**src/rtl/regfile_wb_ctrl_pkg.sv**
```systemverilog
// Shared core package for the writeback controller.
// Holds the default register width and count, the derived address width and the
// pending-counter width used by the scoreboard.
package regfile_wb_ctrl_pkg;

    localparam int unsigned BIT_DEFAULT     = 32;
    localparam int unsigned REG_NUM_DEFAULT = 32;
    localparam int unsigned AW_DEFAULT      = $clog2(REG_NUM_DEFAULT);

    // Pending counter per register; saturates at PEND_MAX outstanding writes.
    localparam int unsigned       PEND_W   = 2;
    localparam logic [PEND_W-1:0] PEND_MAX = '1;

endpackage

```
**src/rtl/regfile_wb_ctrl_scoreboard.sv**
```systemverilog
// wb_scoreboard: per-register pending-write counters, hazard query and the sticky
// underflow flag.
// Ports:
//   clk, rst             - clock, synchronous active-high reset
//   inc_en, inc_addr     - reserve a destination (increment)
//   dec_en, dec_addr     - retire a write (decrement)
//   full_addr, full      - full=1 when full_addr!=0 and its counter is saturated
//   chk_rs1, chk_rs2     - operand addresses to query
//   hazard               - any nonzero queried operand has a pending write
//   sb_err               - set on decrement of a zero counter, held until reset
module wb_scoreboard
    import regfile_wb_ctrl_pkg::*;
#(
    parameter int unsigned REG_NUM = REG_NUM_DEFAULT,
    localparam int unsigned AW     = $clog2(REG_NUM)
) (
    input  logic          clk,
    input  logic          rst,
    input  logic          inc_en,
    input  logic [AW-1:0] inc_addr,
    input  logic          dec_en,
    input  logic [AW-1:0] dec_addr,
    input  logic [AW-1:0] full_addr,
    output logic          full,
    input  logic [AW-1:0] chk_rs1,
    input  logic [AW-1:0] chk_rs2,
    output logic          hazard,
    output logic          sb_err
);

    logic [PEND_W-1:0] cnt_q [REG_NUM];
    logic [PEND_W-1:0] cnt_d [REG_NUM];
    logic              err_d;

    always_comb begin
        cnt_d    = cnt_q;
        err_d    = sb_err;
        cnt_d[0] = '0;
        for (int i = 1; i < REG_NUM; i++) begin
            // Simultaneous reserve and retire of one register cancel out.
            if (inc_en && inc_addr == AW'(i) && !(dec_en && dec_addr == AW'(i))) begin
                if (cnt_q[i] != PEND_MAX) begin
                    cnt_d[i] = cnt_q[i] + PEND_W'(1);
                end
            end else if (dec_en && dec_addr == AW'(i) && !(inc_en && inc_addr == AW'(i))) begin
                if (cnt_q[i] == '0) begin
                    err_d = 1'b1;
                end else begin
                    cnt_d[i] = cnt_q[i] - PEND_W'(1);
                end
            end
        end
    end

    always_ff @(posedge clk) begin
        if (rst) begin
            for (int i = 0; i < REG_NUM; i++) begin
                cnt_q[i] <= '0;
            end
            sb_err <= 1'b0;
        end else begin
            cnt_q  <= cnt_d;
            sb_err <= err_d;
        end
    end

    assign full   = (full_addr != '0) && (cnt_q[full_addr] == PEND_MAX);
    assign hazard = ((chk_rs1 != '0) && (cnt_q[chk_rs1] != '0)) ||
                    ((chk_rs2 != '0) && (cnt_q[chk_rs2] != '0));

endmodule

```
**src/rtl/regfile_wb_ctrl.sv**
```systemverilog
// Register-file writeback controller.
// Arbitrates two writeback requesters (A: ALU, B: load) round-robin into a single
// registered regfile write port and tracks pending destinations in a scoreboard.
// Ports:
//   clk, rst                         - clock, synchronous active-high reset
//   iss_valid, iss_rd, iss_ready     - destination reservation at issue
//   a_valid, a_rd, a_data, a_ready   - ALU writeback request
//   b_valid, b_rd, b_data, b_ready   - load writeback request
//   wr_en, wr_addr, wr_data          - registered regfile write port (1-cycle latency)
//   chk_rs1, chk_rs2, hazard         - read-operand hazard query
//   sb_err                           - sticky scoreboard underflow flag
module regfile_wb_ctrl
    import regfile_wb_ctrl_pkg::*;
#(
    parameter int unsigned BIT     = BIT_DEFAULT,
    parameter int unsigned REG_NUM = REG_NUM_DEFAULT,
    localparam int unsigned AW     = $clog2(REG_NUM)
) (
    input  logic           clk,
    input  logic           rst,
    input  logic           iss_valid,
    input  logic [AW-1:0]  iss_rd,
    output logic           iss_ready,
    input  logic           a_valid,
    input  logic [AW-1:0]  a_rd,
    input  logic [BIT-1:0] a_data,
    output logic           a_ready,
    input  logic           b_valid,
    input  logic [AW-1:0]  b_rd,
    input  logic [BIT-1:0] b_data,
    output logic           b_ready,
    output logic           wr_en,
    output logic [AW-1:0]  wr_addr,
    output logic [BIT-1:0] wr_data,
    input  logic [AW-1:0]  chk_rs1,
    input  logic [AW-1:0]  chk_rs2,
    output logic           hazard,
    output logic           sb_err
);

    logic iss_full;
    logic inc_en;
    logic favor_b_q;  // B wins the next contention

    assign iss_ready = !iss_full;
    assign inc_en    = iss_valid && iss_ready && (iss_rd != '0);

    // Grants are suppressed during reset so no handshake completes in that cycle.
    always_comb begin
        a_ready = 1'b0;
        b_ready = 1'b0;
        if (!rst) begin
            if (a_valid && b_valid) begin
                a_ready = !favor_b_q;
                b_ready = favor_b_q;
            end else begin
                a_ready = a_valid;
                b_ready = b_valid;
            end
        end
    end

    always_ff @(posedge clk) begin
        if (rst) begin
            favor_b_q <= 1'b0;
            wr_en     <= 1'b0;
            wr_addr   <= '0;
            wr_data   <= '0;
        end else begin
            if (a_valid && b_valid) begin
                favor_b_q <= a_ready;
            end
            wr_en <= 1'b0;
            if (a_ready) begin
                wr_en   <= (a_rd != '0);
                wr_addr <= a_rd;
                wr_data <= a_data;
            end else if (b_ready) begin
                wr_en   <= (b_rd != '0);
                wr_addr <= b_rd;
                wr_data <= b_data;
            end
        end
    end

    // Retire on the edge that ends the write cycle, so hazard drops one cycle later.
    wb_scoreboard #(
        .REG_NUM (REG_NUM)
    ) u_wb_scoreboard (
        .clk       (clk),
        .rst       (rst),
        .inc_en    (inc_en),
        .inc_addr  (iss_rd),
        .dec_en    (wr_en),
        .dec_addr  (wr_addr),
        .full_addr (iss_rd),
        .full      (iss_full),
        .chk_rs1   (chk_rs1),
        .chk_rs2   (chk_rs2),
        .hazard    (hazard),
        .sb_err    (sb_err)
    );

endmodule

```
**config.mk**
```make
export PLATFORM = asap7
export DESIGN_NAME = regfile_wb_ctrl
export DESIGN_NICKNAME = d
export VERILOG_FILES = /design/src/rtl/regfile_wb_ctrl_pkg.sv /design/src/rtl/regfile_wb_ctrl_scoreboard.sv /design/src/rtl/regfile_wb_ctrl.sv
export SDC_FILE = /design/constraint.sdc
export NUM_CORES = 1
export LEC_CHECK = 0
export BUFFER_PORTS_ARGS = -buffer_cell BUFx2_ASAP7_75t_R
export CORE_UTILIZATION = 40
export CORNER = TC
export CTS_CLUSTER_DIAMETER = 20
export DETAILED_ROUTE_END_ITERATION = 10
export PLACE_DENSITY = 0.67
export SYNTH_ARGS = -nofsm -noshare
export SYNTH_HDL_FRONTEND = slang
export SYNTH_SLANG_ARGS = --single-unit
```
**constraint.sdc**
```tcl
# times in ps, capacitances in fF
create_clock -name clk -period 810 [get_ports clk]
set_input_delay 162 -clock clk [delete_from_list [all_inputs] [get_ports clk]]
set_output_delay 162 -clock clk [all_outputs]
set_load 3 [all_outputs]
```
# Word level (Yosys, flattened, before mapping)
# Index checks and enable logic that the tools add are counted.
# Widths: inputs -> output; s select.
# word_totals
in_bits,94
reg_bits,102
# op_classes
mux,236
bitwise,3
eq_ne,156
addsub,62
reduce_logical,296
order_cmp,3
# op_table
cell,count
$mux 2,130
$eq 5x5->1 const B,32
$logic_and 1x1->1,130
$ne 2x2->1 const B,62
$mux 1,99
$reduce_and 3->1,31
$eq 5x4->1 const B,16
$reduce_bool 2->1,34
$logic_not 1->1,64
$mux 32,2
$add 2x1->2 const B,31
$logic_not 2->1,31
$ne 2x1->1 const B,31
$sub 2x1->2 const B,31
$eq 5x3->1 const B,8
$bmux 2 s5,3
$reduce_bool 5->1,5
$eq 5x2->1 const B,4
$ge 6x6->1 const B,3
$not 5->6,3
$eq 5x1->1 const B,2
$mux 5,2
$eq 2x2->1 const B,1
$logic_or 1x1->1,1

# Longest topological paths before layout
# Gate-level depths: netlist (run 1).
# depth
ltp_word,104
mapped_depth,13

# Cells and area by module
# From an unflattened synthesis (run 1), not the netlist that was laid out.
# hier_totals
cells_unflattened,978
hier_area_um2,110.910
# by_module_without_submodules
module,area_each_um2,cells_each,n_inst,seq_area_each_um2
wb_scoreboard,82.056,751,1,18.371
regfile_wb_ctrl,28.854,227,1,11.372

# Least setup slack after synthesis (run 1)
# OpenSTA, ideal clock, no wires.
# synth_timing
path_kind,input to output
startpoint,in iss_rd[3]
endpoint,out iss_ready
cell_stages,10
slack_ps,232.2
required_time_ps,648.0
arrival_ps,415.8
path_cell_list,BUFx2 INVx1 AND2x2 OA21x2 OR4x1 AND4x2 BUFx2 BUFx3 INVx1 OA21x2
# synth_via
elab_chain_cells,7
word_cells_on_any_way,8
# synth_rtl
item,line,text
"start, declared",regfile_wb_ctrl.sv:22,"input logic [AW-1:0] iss_rd,"
$not 5->6 (not written as such),regfile_wb_ctrl_scoreboard.sv:67,assign full = (full_addr != '0) && (cnt_q[full_addr] == PEND_MAX);
$bmux 2 s5,regfile_wb_ctrl_scoreboard.sv:67,
$mux 2 (not written as such) (2 in a row),regfile_wb_ctrl_scoreboard.sv:67,
$eq 2x2->1,regfile_wb_ctrl_scoreboard.sv:67,
$logic_and 1x1->1 *,regfile_wb_ctrl_scoreboard.sv:67,
$logic_not 1->1 *,regfile_wb_ctrl.sv:45,assign iss_ready = !iss_full;
"end, declared",regfile_wb_ctrl.sv:23,"output logic iss_ready,"
# Every way passes the cells marked *; elsewhere a longest branch is shown, timed or not. The select of a mux whose other input is x is not followed.

# Worst setup path after layout (run 1)
# layout_timing
startpoint,in iss_rd[0]
endpoint,out iss_ready
# The elaborated chain is that of the path after synthesis.

==> impl_results.md, run 1 <==
- PD cells: 2920 mW/mm^2
- TNS Setup: 0 ps
- Peak supply drop: 0.00116 V
- Die Wd: 19.1 um
- Sw Share: 29.8%
- CTS Buffer Depth: 2
- Die Area: 364 sq um
- Residual DRC: 0
- Slowest-stage cell, CP: BUFx2
- Fin. Hold Viols: 0
- Startpoint types: primary input
- Slew Limit Fails: 0
- Ranking of synthesized cells by area: DFFHQNx1 26%, OA211x2 8.1%, NAND2x1 7.0%
- Kind of critical path: in -> out
- RR Startpoint: u_wb_scoreboard.cnt_q[39]
- Post-Layout Cell Count: 1265
- Worst hold-check path type: reg -> reg
- Largest area contributor in the synthesized netlist: DFFHQNx1
- WP buf/inv: 4
- TritonCTS Buffers: 9
- Crit. End Element: primary output
- DR pass1 iterations: 4
- Status: complete, no violations
- Mapped Cells: 1050
- Synth warn: 1
- Net Count, Synth: 1144
- Area delta synth->final: 9.80%
- Mapped Avg Cell Area: 0.111 sq um
- Post-DP HPWL: 2.37 mm
- Row count: 62
- Largest net degree at the start of global routing: 66
- Finished layout cell area: 128 sq um
- Core Util, Final: 45.0%
- Seq/Total Area, Yosys: 25.5%
- Setup crit start: iss_rd[0]
- DP Area: 125 sq um
- Dpl ws: 139 ps
- Core box area: 285 sq um
- Worst-path clk slew: 33 ps
- Final Power: 0.375 mW
- Drt initial violations: 307
- Via count: 9882
- Vias in the first global route: 8754
- Post-route ant nets: 0
- PnR worst setup slack: 126 ps
- Hold slack final: 70.9 ps
- Clk root buf: BUFx4
- R2R depth: 10
- Period minus WS final: 684 ps
- Clock share of power: 32.9%
- # clock sinks: 102
- Rel. slew slack: 25.6%
- Synth top area share: 25.5%
- Top cells by count, synth: 125 x INVx1, 102 x DFFHQNx1, 93 x NAND2x1
- Setup violators final: 0
- Fill count: 1500
- Avg Vias per Cell: 7.81
- RePlAce Congestion: 0.656
- Post-synth ARST share: 0%
- Critical path, cell by cell: BUFx2 > BUFx6f > NAND2x1 > OA211x2 > OA21x2 > OR4x1 > AND4x2 > INVx1 > OA21x2 > BUFx2
- P_sw: 0.112 mW
- Yosys reg bits: 102
- R2R setup slack: 359 ps
- Worst-margin pin slew: 238 ps
- CP Data Required Time: 648 ps
- WHS Path Cells: 2
- Max Freq: 1460 MHz
- Count leader, synth: INVx1
- Count of input and output buffers: 136
- # Max-Cap Violations: 0
- Hold endpoint: u_wb_scoreboard.cnt_q[55]
- Crit path largest cell delay: 60 ps
- Comb pwr share: 24.0%
- Count of cell types in the netlist: 42
- Mapped Area: 117 sq um
- Leak pwr: 120 nW
- Share of cells above drive strength 1: 38.7%
- Post-CTS setup buffer count: 0
- Crit path arrival time: 522 ps
- Crit share post-route: 84.4%
- Hold-fix buffer count after cts: 0
- Gr ovfl total: 0
- # H-tree levels: 3
- Routed length per instance: 2.46 um
- Critical R2R Capture: u_wb_scoreboard.sb_err
- Worst hold path startpoint: u_wb_scoreboard.cnt_q[54]
- Dpl cells: 1249
- Total GRT Usage: 10.3%
- Skew final: 5.81 ps
- Layout Nets: 1230
- Crit path max-delay family: buffers and inverters
- Global-route wire length before repair: 4.70 mm
- CTS tree: done
- Vert. Die Dim: 19.1 um
- Diodes inserted: 0
- Starting Density: 41.0%
- RSZ-0062 raised after global routing: no
- # resized after CTS: 0
- Pint: 0.263 mW
- Primary FF master, synth: DFFHQNx1
- Clock Latency Late Sink: 71 ps
- Sequential group share of total power: 43.1%
- Crit-path max FO: 38
- Final wirelength: 3.12 mm
- IO Pins: 137
-- worst max-delay path by stage --
stage	end	slack [ps]	cells past startpoint
4_1_cts	iss_ready	138	10
3_5_place_dp	iss_ready	139	10
2_1_floorplan	iss_ready	232	10
6_report	iss_ready	126	10
3_3_place_gp	iss_ready	139	10
5_1_grt	iss_ready	121	10
-- metal layers --
metal	global-route usage, %	wire length, um
M3	18.5	1360
M5	1.62	44
M4	6.21	521
M6	0	0
M7	0	0
M2	24.0	1190
-- area by class of cell --
type | instances | area (sq um) | area share [%]
Clock buffer | 13 | 2.43 | 1.90
Clock inverter | 3 | 0.569 | 0.444
Inverter | 126 | 5.54 | 4.33
Multi-Input combinational cell | 756 | 75.8 | 59.2
Sequential cell | 102 | 29.7 | 23.2
Tap cell | 124 | 3.62 | 2.82
Timing Repair Buffer | 141 | 10.4 | 8.13
-- power groups by stage --
stage,clock [mW],combinational (mW),sequential [mW]
2_1_floorplan,0,0.0734,0.166
3_3_place_gp,0,0.0889,0.168
3_5_place_dp,0,0.0893,0.168
4_1_cts,0.124,0.0895,0.161
5_1_grt,0.128,0.0937,0.162
6_report,0.123,0.0898,0.161
-- registers in the layout, indices dropped and copies added, names as in the netlist --
signal,flops
u_wb_scoreboard.cnt_q,62
favor_b_q,1
wr_en,1
wr_data,32
u_wb_scoreboard.sb_err,1
wr_addr,5
-- worst reg2reg max path: stages, from the launching register on --
cell	delay, ps
DFFHQNx1	80
INVx1	23
OA211x2	35
OA21x2	24
OR4x1	38
AND4x2	43
BUFx3	49
OA211x2	52
AO222x2	42
OR4x1	36
OA31x2	25
-- placed cells by master, fill, tap and decap left out, types with 2 or more instances in the layout --
master,Yosys,final
AND2x2,85,85
AND3x1,58,58
AND4x1,20,20
AO21x1,77,76
AO21x2,1,2
AO221x1,3,3
AO22x1,11,11
AO32x1,11,11
AOI211x1,3,3
AOI21x1,43,43
BUFx2,52,136
BUFx24,0,3
BUFx3,6,4
BUFx4,0,9
DFFHQNx1,102,102
INVx1,125,124
INVx2,1,2
NAND2x1,93,93
NOR2x1,44,44
NOR3x1,5,5
OA211x2,81,81
OA21x2,67,67
OA22x2,3,3
OA31x2,2,2
OA33x2,4,4
OAI21x1,28,28
OAI22x1,2,2
OR2x2,26,26
OR3x1,46,46
OR4x1,18,18
OR5x1,10,10
XNOR2x2,4,4
XOR2x2,3,3
-- kinds of logic (layout without fill, tap and decap cells) --
logic type	after synthesis	after routing	synth area share, %
AO/OA/AOI/OAI	339	339	32.0
XOR/XNOR	7	7	0.963
flip-flops	102	102	25.5
buffers and inverters	192	283	9.56
AND/OR/NAND/NOR	410	410	32.0
Note: power is estimated with default switching activity, not from simulation.
==> run 2: changes to the inputs <==
clock period = 690 ps   (was 810 ps; I/O delays follow)
==> run 2 against run 1 <==
Compared with the run above: sequential power up 18%; hold slack better by 0.30 ps; flip-flop and latch count unchanged; combinational power grew 18%; worst setup slack lost 45 ps; global-route usage hardly changed; clock skew fell by 0.14 ps; total power rose by 7.1%; final area is 0.14% lower; sequential share of layout area barely moved; die area stayed put; critical path depth shrank 1; critical path type unchanged.
==> impl_results.md, run 2 (synthesis results as in run 1) <==
- Slowest-stage cell, CP: OA211x2
- Global-route wire length before repair: 4.70 mm
- Setup violators final: 0
- Vias in the first global route: 8748
- Total GRT Usage: 10.3%
- Slew Limit Fails: 0
- Status: complete, no violations
- Clk root buf: BUFx4
- RR Startpoint: u_wb_scoreboard.cnt_q[39]
- Number of flip-flops in the largest register: 62
- Avg Vias per Cell: 7.90
- Leak pwr: 119 nW
- Critical R2R Capture: u_wb_scoreboard.sb_err
- Kind of critical path: in -> out
- Routed length per instance: 2.49 um
- Area delta synth->final: 9.65%
- Most common cell after layout, fill and taps aside: BUFx2
- Post-route ant nets: 0
- Worst-margin pin slew: 239 ps
- Dpl ws: 89.9 ps
- Rel. slew slack: 25.2%
- Post-CTS setup buffer count: 0
- Commonest cells after routing, fill and taps aside: 136 x BUFx2, 124 x INVx1, 102 x DFFHQNx1
- Gr ovfl total: 0
- Worst hold-check path type: reg -> reg
- CTS tree: done
- Layout Nets: 1231
- Count of input and output buffers: 136
- # Max-Cap Violations: 0
- Largest regs: u_wb_scoreboard.cnt_q: 62 flops, wr_data: 32 flops, wr_addr: 5 flops
- RePlAce Congestion: 0.665
- DR pass1 iterations: 4
- Max Freq: 1640 MHz
- CP Data Required Time: 552 ps
- Skew final: 5.67 ps
- Share of cells above drive strength 1: 38.8%
- TNS Setup: 0 ps
- Setup crit start: iss_rd[1]
- Die Area: 364 sq um
- Diodes inserted: 0
- Crit path largest cell delay: 56 ps
- # resized after CTS: 0
- Crit-path max FO: 24
- Drt initial violations: 274
- Startpoint types: primary input
- PD cells: 3140 mW/mm^2
- WL M2: 1.19 mm
- Finished layout cell area: 128 sq um
- DP Area: 125 sq um
- Clock Latency Late Sink: 72 ps
- Hold endpoint: u_wb_scoreboard.cnt_q[55]
- Residual DRC: 0
- Largest Register: u_wb_scoreboard.cnt_q
- CTS Buffer Depth: 2
- WL M4: 537 um
- RSZ-0062 raised after global routing: no
- Via count: 10000
- Row count: 62
- Crit path arrival time: 471 ps
- WHS Path Cells: 2
- Critical path, cell by cell: BUFx2 > INVx2 > OA211x2 > OA33x2 > OA211x2 > AND2x2 > NAND2x1 > OA21x2 > BUFx2
- TritonCTS Buffers: 9
- # clock sinks: 102
- Worst hold path startpoint: u_wb_scoreboard.cnt_q[55]
- Die Wd: 19.1 um
- Largest net degree at the start of global routing: 66
- Crit. End Element: primary output
- Peak supply drop: 0.00114 V
- M3 routed WL: 1.38 mm
- Hold-fix buffer count after cts: 0
- Fin. Hold Viols: 0
- Post-DP HPWL: 2.38 mm
- Starting Density: 41.0%
- Period minus WS final: 609 ps
- Worst-path clk slew: 33 ps
- R2R setup slack: 237 ps
- Core box area: 285 sq um
- R2R depth: 10
- Vert. Die Dim: 19.1 um
- Crit share post-route: 88.2%
- IO Pins: 137
- # H-tree levels: 3
- Final wirelength: 3.15 mm
- PnR worst setup slack: 81.4 ps
[run 2: layer usage]
metal  share of wire [%]  vias to the layer above  track usage (%)
M1                     -                     3843                -
M4                    17                       56             6.20
M5                   1.3                        4             1.31
M2                    38                     5290             23.9
M6                  0.13                        0                0
M7                     0                        -                0
M3                    44                      811             18.9
[run 2: stage by stage]
stage	std cells	hold slack [ps]	util [%]	total power, mW
3_5_place_dp	1250	71.4	44.0	0.302
4_1_cts	1266	71.9	44.9	0.402
5_1_grt	1266	75.0	44.9	0.412
3_3_place_gp	1250	71.5	44.0	0.302
6_report	1266	71.2	44.9	0.401
2_1_floorplan	1050	66.6	-	0.281
[run 2: layout make-up]
cell class | instances | area, sq um
fillers | 1520 | 157
multi-input cells | 756 | 75.8
flip-flops and latches | 102 | 29.7
repair buffers | 142 | 10.5
inverters | 126 | 5.54
well taps | 124 | 3.62
clock inverters | 7 | 1.82
clock buffers | 9 | 0.919
[run 2: worst max-delay path by stage]
stage | end | slack (ps) | cells past startpoint
after global placement | u_wb_scoreboard.sb_err | 94 | 11
after global routing | iss_ready | 80 | 9
after CTS | iss_ready | 91 | 9
after floorplan | iss_ready | 160 | 10
after detailed placement | u_wb_scoreboard.sb_err | 90 | 11
final | iss_ready | 81 | 9
[run 2: report_power, final]
part,leakage [nW],internal [mW],switching (mW)
logic,93.7,0.0501,0.0557
registers,22.6,0.182,0.00725
clock network,2.20,0.0321,0.0737
[run 2: critical path, delay by kind of cell]
family / cells / cell delay [ps]
AO/OA/AOI/OAI: 4 / 157
buffers and inverters: 3 / 117
AND/OR/NAND/NOR: 2 / 48
==> run 3: changes to the inputs <==
CTS_CLUSTER_DIAMETER = 15   (was 20)
REMOVE_ABC_BUFFERS = 1   (was default)
==> run 3 against run 2 <==
Compared with the run above: critical path depth unchanged; sequential power about the same; utilization down 0.40 points; global-route usage down 0.20 points; clock skew up 1.0 ps; critical path type unchanged.
==> impl_results.md, run 3 (synthesis results as in run 1) <==
- Core Util, Final: 44.5%
- CP endpoint: iss_ready
- Gr ovfl total: 0
- Residual DRC: 0
- R2R depth: 10
- Count of input and output buffers: 136
- Hold-fix buffer count after cts: 0
- CP Data Required Time: 552 ps
- Crit share post-route: 89.2%
- # clock sinks: 102
- Number of flip-flops in the largest register: 62
- Die Area: 364 sq um
- Slew Limit Fails: 0
- PnR worst setup slack: 74.8 ps
- Peak supply drop: 0.00118 V
- Dpl ws: 87.9 ps
- Final Power: 0.393 mW
- Clock Latency Late Sink: 70 ps
- TritonCTS Buffers: 9
- Worst-margin pin slew: 246 ps
- RePlAce Congestion: 0.625
- Total GRT Usage: 10.1%
- Diodes inserted: 0
- Layout Nets: 1230
- Largest net degree at the start of global routing: 67
- Post-CTS setup buffer count: 0
- Commonest cells after routing, fill and taps aside: 138 x BUFx2, 124 x INVx1, 102 x DFFHQNx1
- Post-route ant nets: 0
- Most common cell after layout, fill and taps aside: BUFx2
- Setup violators final: 0
- Max Freq: 1630 MHz
- Kind of critical path: in -> out
- Vert. Die Dim: 19.1 um
- DR pass1 iterations: 4
- Largest regs: u_wb_scoreboard.cnt_q: 62 flops, wr_data: 32 flops, wr_addr: 5 flops
- Drt initial violations: 279
- Setup crit start: iss_rd[1]
- R2R setup slack: 250 ps
- Area delta synth->final: 8.68%
- Final wirelength: 3.08 mm
- CTS Buffer Depth: 2
- # H-tree levels: 3
- Routed length per instance: 2.44 um
- Crit path arrival time: 477 ps
- RSZ-0062 raised after global routing: no
- Skew final: 6.71 ps
- Clk root buf: BUFx4
- Finished layout cell area: 127 sq um
- Startpoint types: primary input
- Status: complete, no violations
- IO Pins: 137
- Fill count: 1505
- Via count: 9799
- Row count: 62
- Die Wd: 19.1 um
- Critical R2R Capture: u_wb_scoreboard.sb_err
- Vias in the first global route: 8638
- Period minus WS final: 615 ps
- Fin. Hold Viols: 0
- Post-DP HPWL: 2.36 mm
- Starting Density: 41.0%
- RR Startpoint: u_wb_scoreboard.cnt_q[33]
- Largest Register: u_wb_scoreboard.cnt_q
- Worst hold-check path type: reg -> reg
- PD cells: 3100 mW/mm^2
- CTS tree: done
- Global-route wire length before repair: 4.65 mm
- # resized after CTS: 0
- TNS Setup: 0 ps
- Leak pwr: 118 nW
- # Max-Cap Violations: 0
- DP Area: 125 sq um
- Avg Vias per Cell: 7.75
- Rel. slew slack: 23.0%
- Crit. End Element: primary output
- Crit-path max FO: 24
- Share of cells above drive strength 1: 38.7%
- Core box area: 285 sq um
- Worst-path clk slew: 30 ps
==> run 3: changes by cell type in the layout (fill, tap and decap cells not counted), sizes merged <==
cell     before  now
BUF         151  153
INV         128  130
CKINVDC       5    0
==> run 3: critical path, cell delays in order <==
cell	delay, ps
BUFx2	47
INVx2	50
OA211x2	56
OA33x2	40
OA211x2	38
AND2x2	33
NAND2x1	16
OA21x2	23
BUFx2	25
==> run 3: cell type report <==
type / count / area, sq um / area share [%]
tap: 124 / 3.62 / 2.85
clock inverter: 4 / 0.365 / 0.288
clock buffer: 12 / 1.27 / 1.00
inverter: 126 / 5.54 / 4.37
sequential: 102 / 29.7 / 23.5
multi-input combinational: 756 / 75.8 / 59.8
timing repair buffer: 141 / 10.5 / 8.26
==> run 3: metrics by stage <==
stage,instances,hold slack [ps]
floorplan,984,65.7
finish,1265,71.7
detailed placement,1249,71.4
global route,1265,74.6
CTS,1265,72.1
global placement,1249,71.1
==> run 3: report_power, final <==
group	switching (mW)	internal (mW)
combinational	0.0555	0.0504
clock	0.0617	0.0357
sequential	0.00730	0.182
==> run 3: worst min path at each step <==
stage          depth (start not counted)  slack [ps]                         to                      start
2_1_floorplan                          2          66  u_wb_scoreboard.cnt_q[26]  u_wb_scoreboard.cnt_q[26]
3_3_place_gp                           2          71  u_wb_scoreboard.cnt_q[55]  u_wb_scoreboard.cnt_q[55]
3_5_place_dp                           2          71  u_wb_scoreboard.cnt_q[55]  u_wb_scoreboard.cnt_q[54]
4_1_cts                                2          72  u_wb_scoreboard.cnt_q[55]  u_wb_scoreboard.cnt_q[54]
5_1_grt                                2          75  u_wb_scoreboard.cnt_q[55]  u_wb_scoreboard.cnt_q[54]
6_report                               2          72  u_wb_scoreboard.cnt_q[55]  u_wb_scoreboard.cnt_q[55]
==> run 3: per-layer routing <==
metal / vias to the layer above / wire length [um] / global-route usage [%]
M7: - / 1 / 0
M1: 3841 / - / -
M3: 708 / 1370 / 18.6
M4: 46 / 476 / 5.05
M6: 2 / 0 / 0
M5: 2 / 36 / 1.39
M2: 5200 / 1190 / 24.2
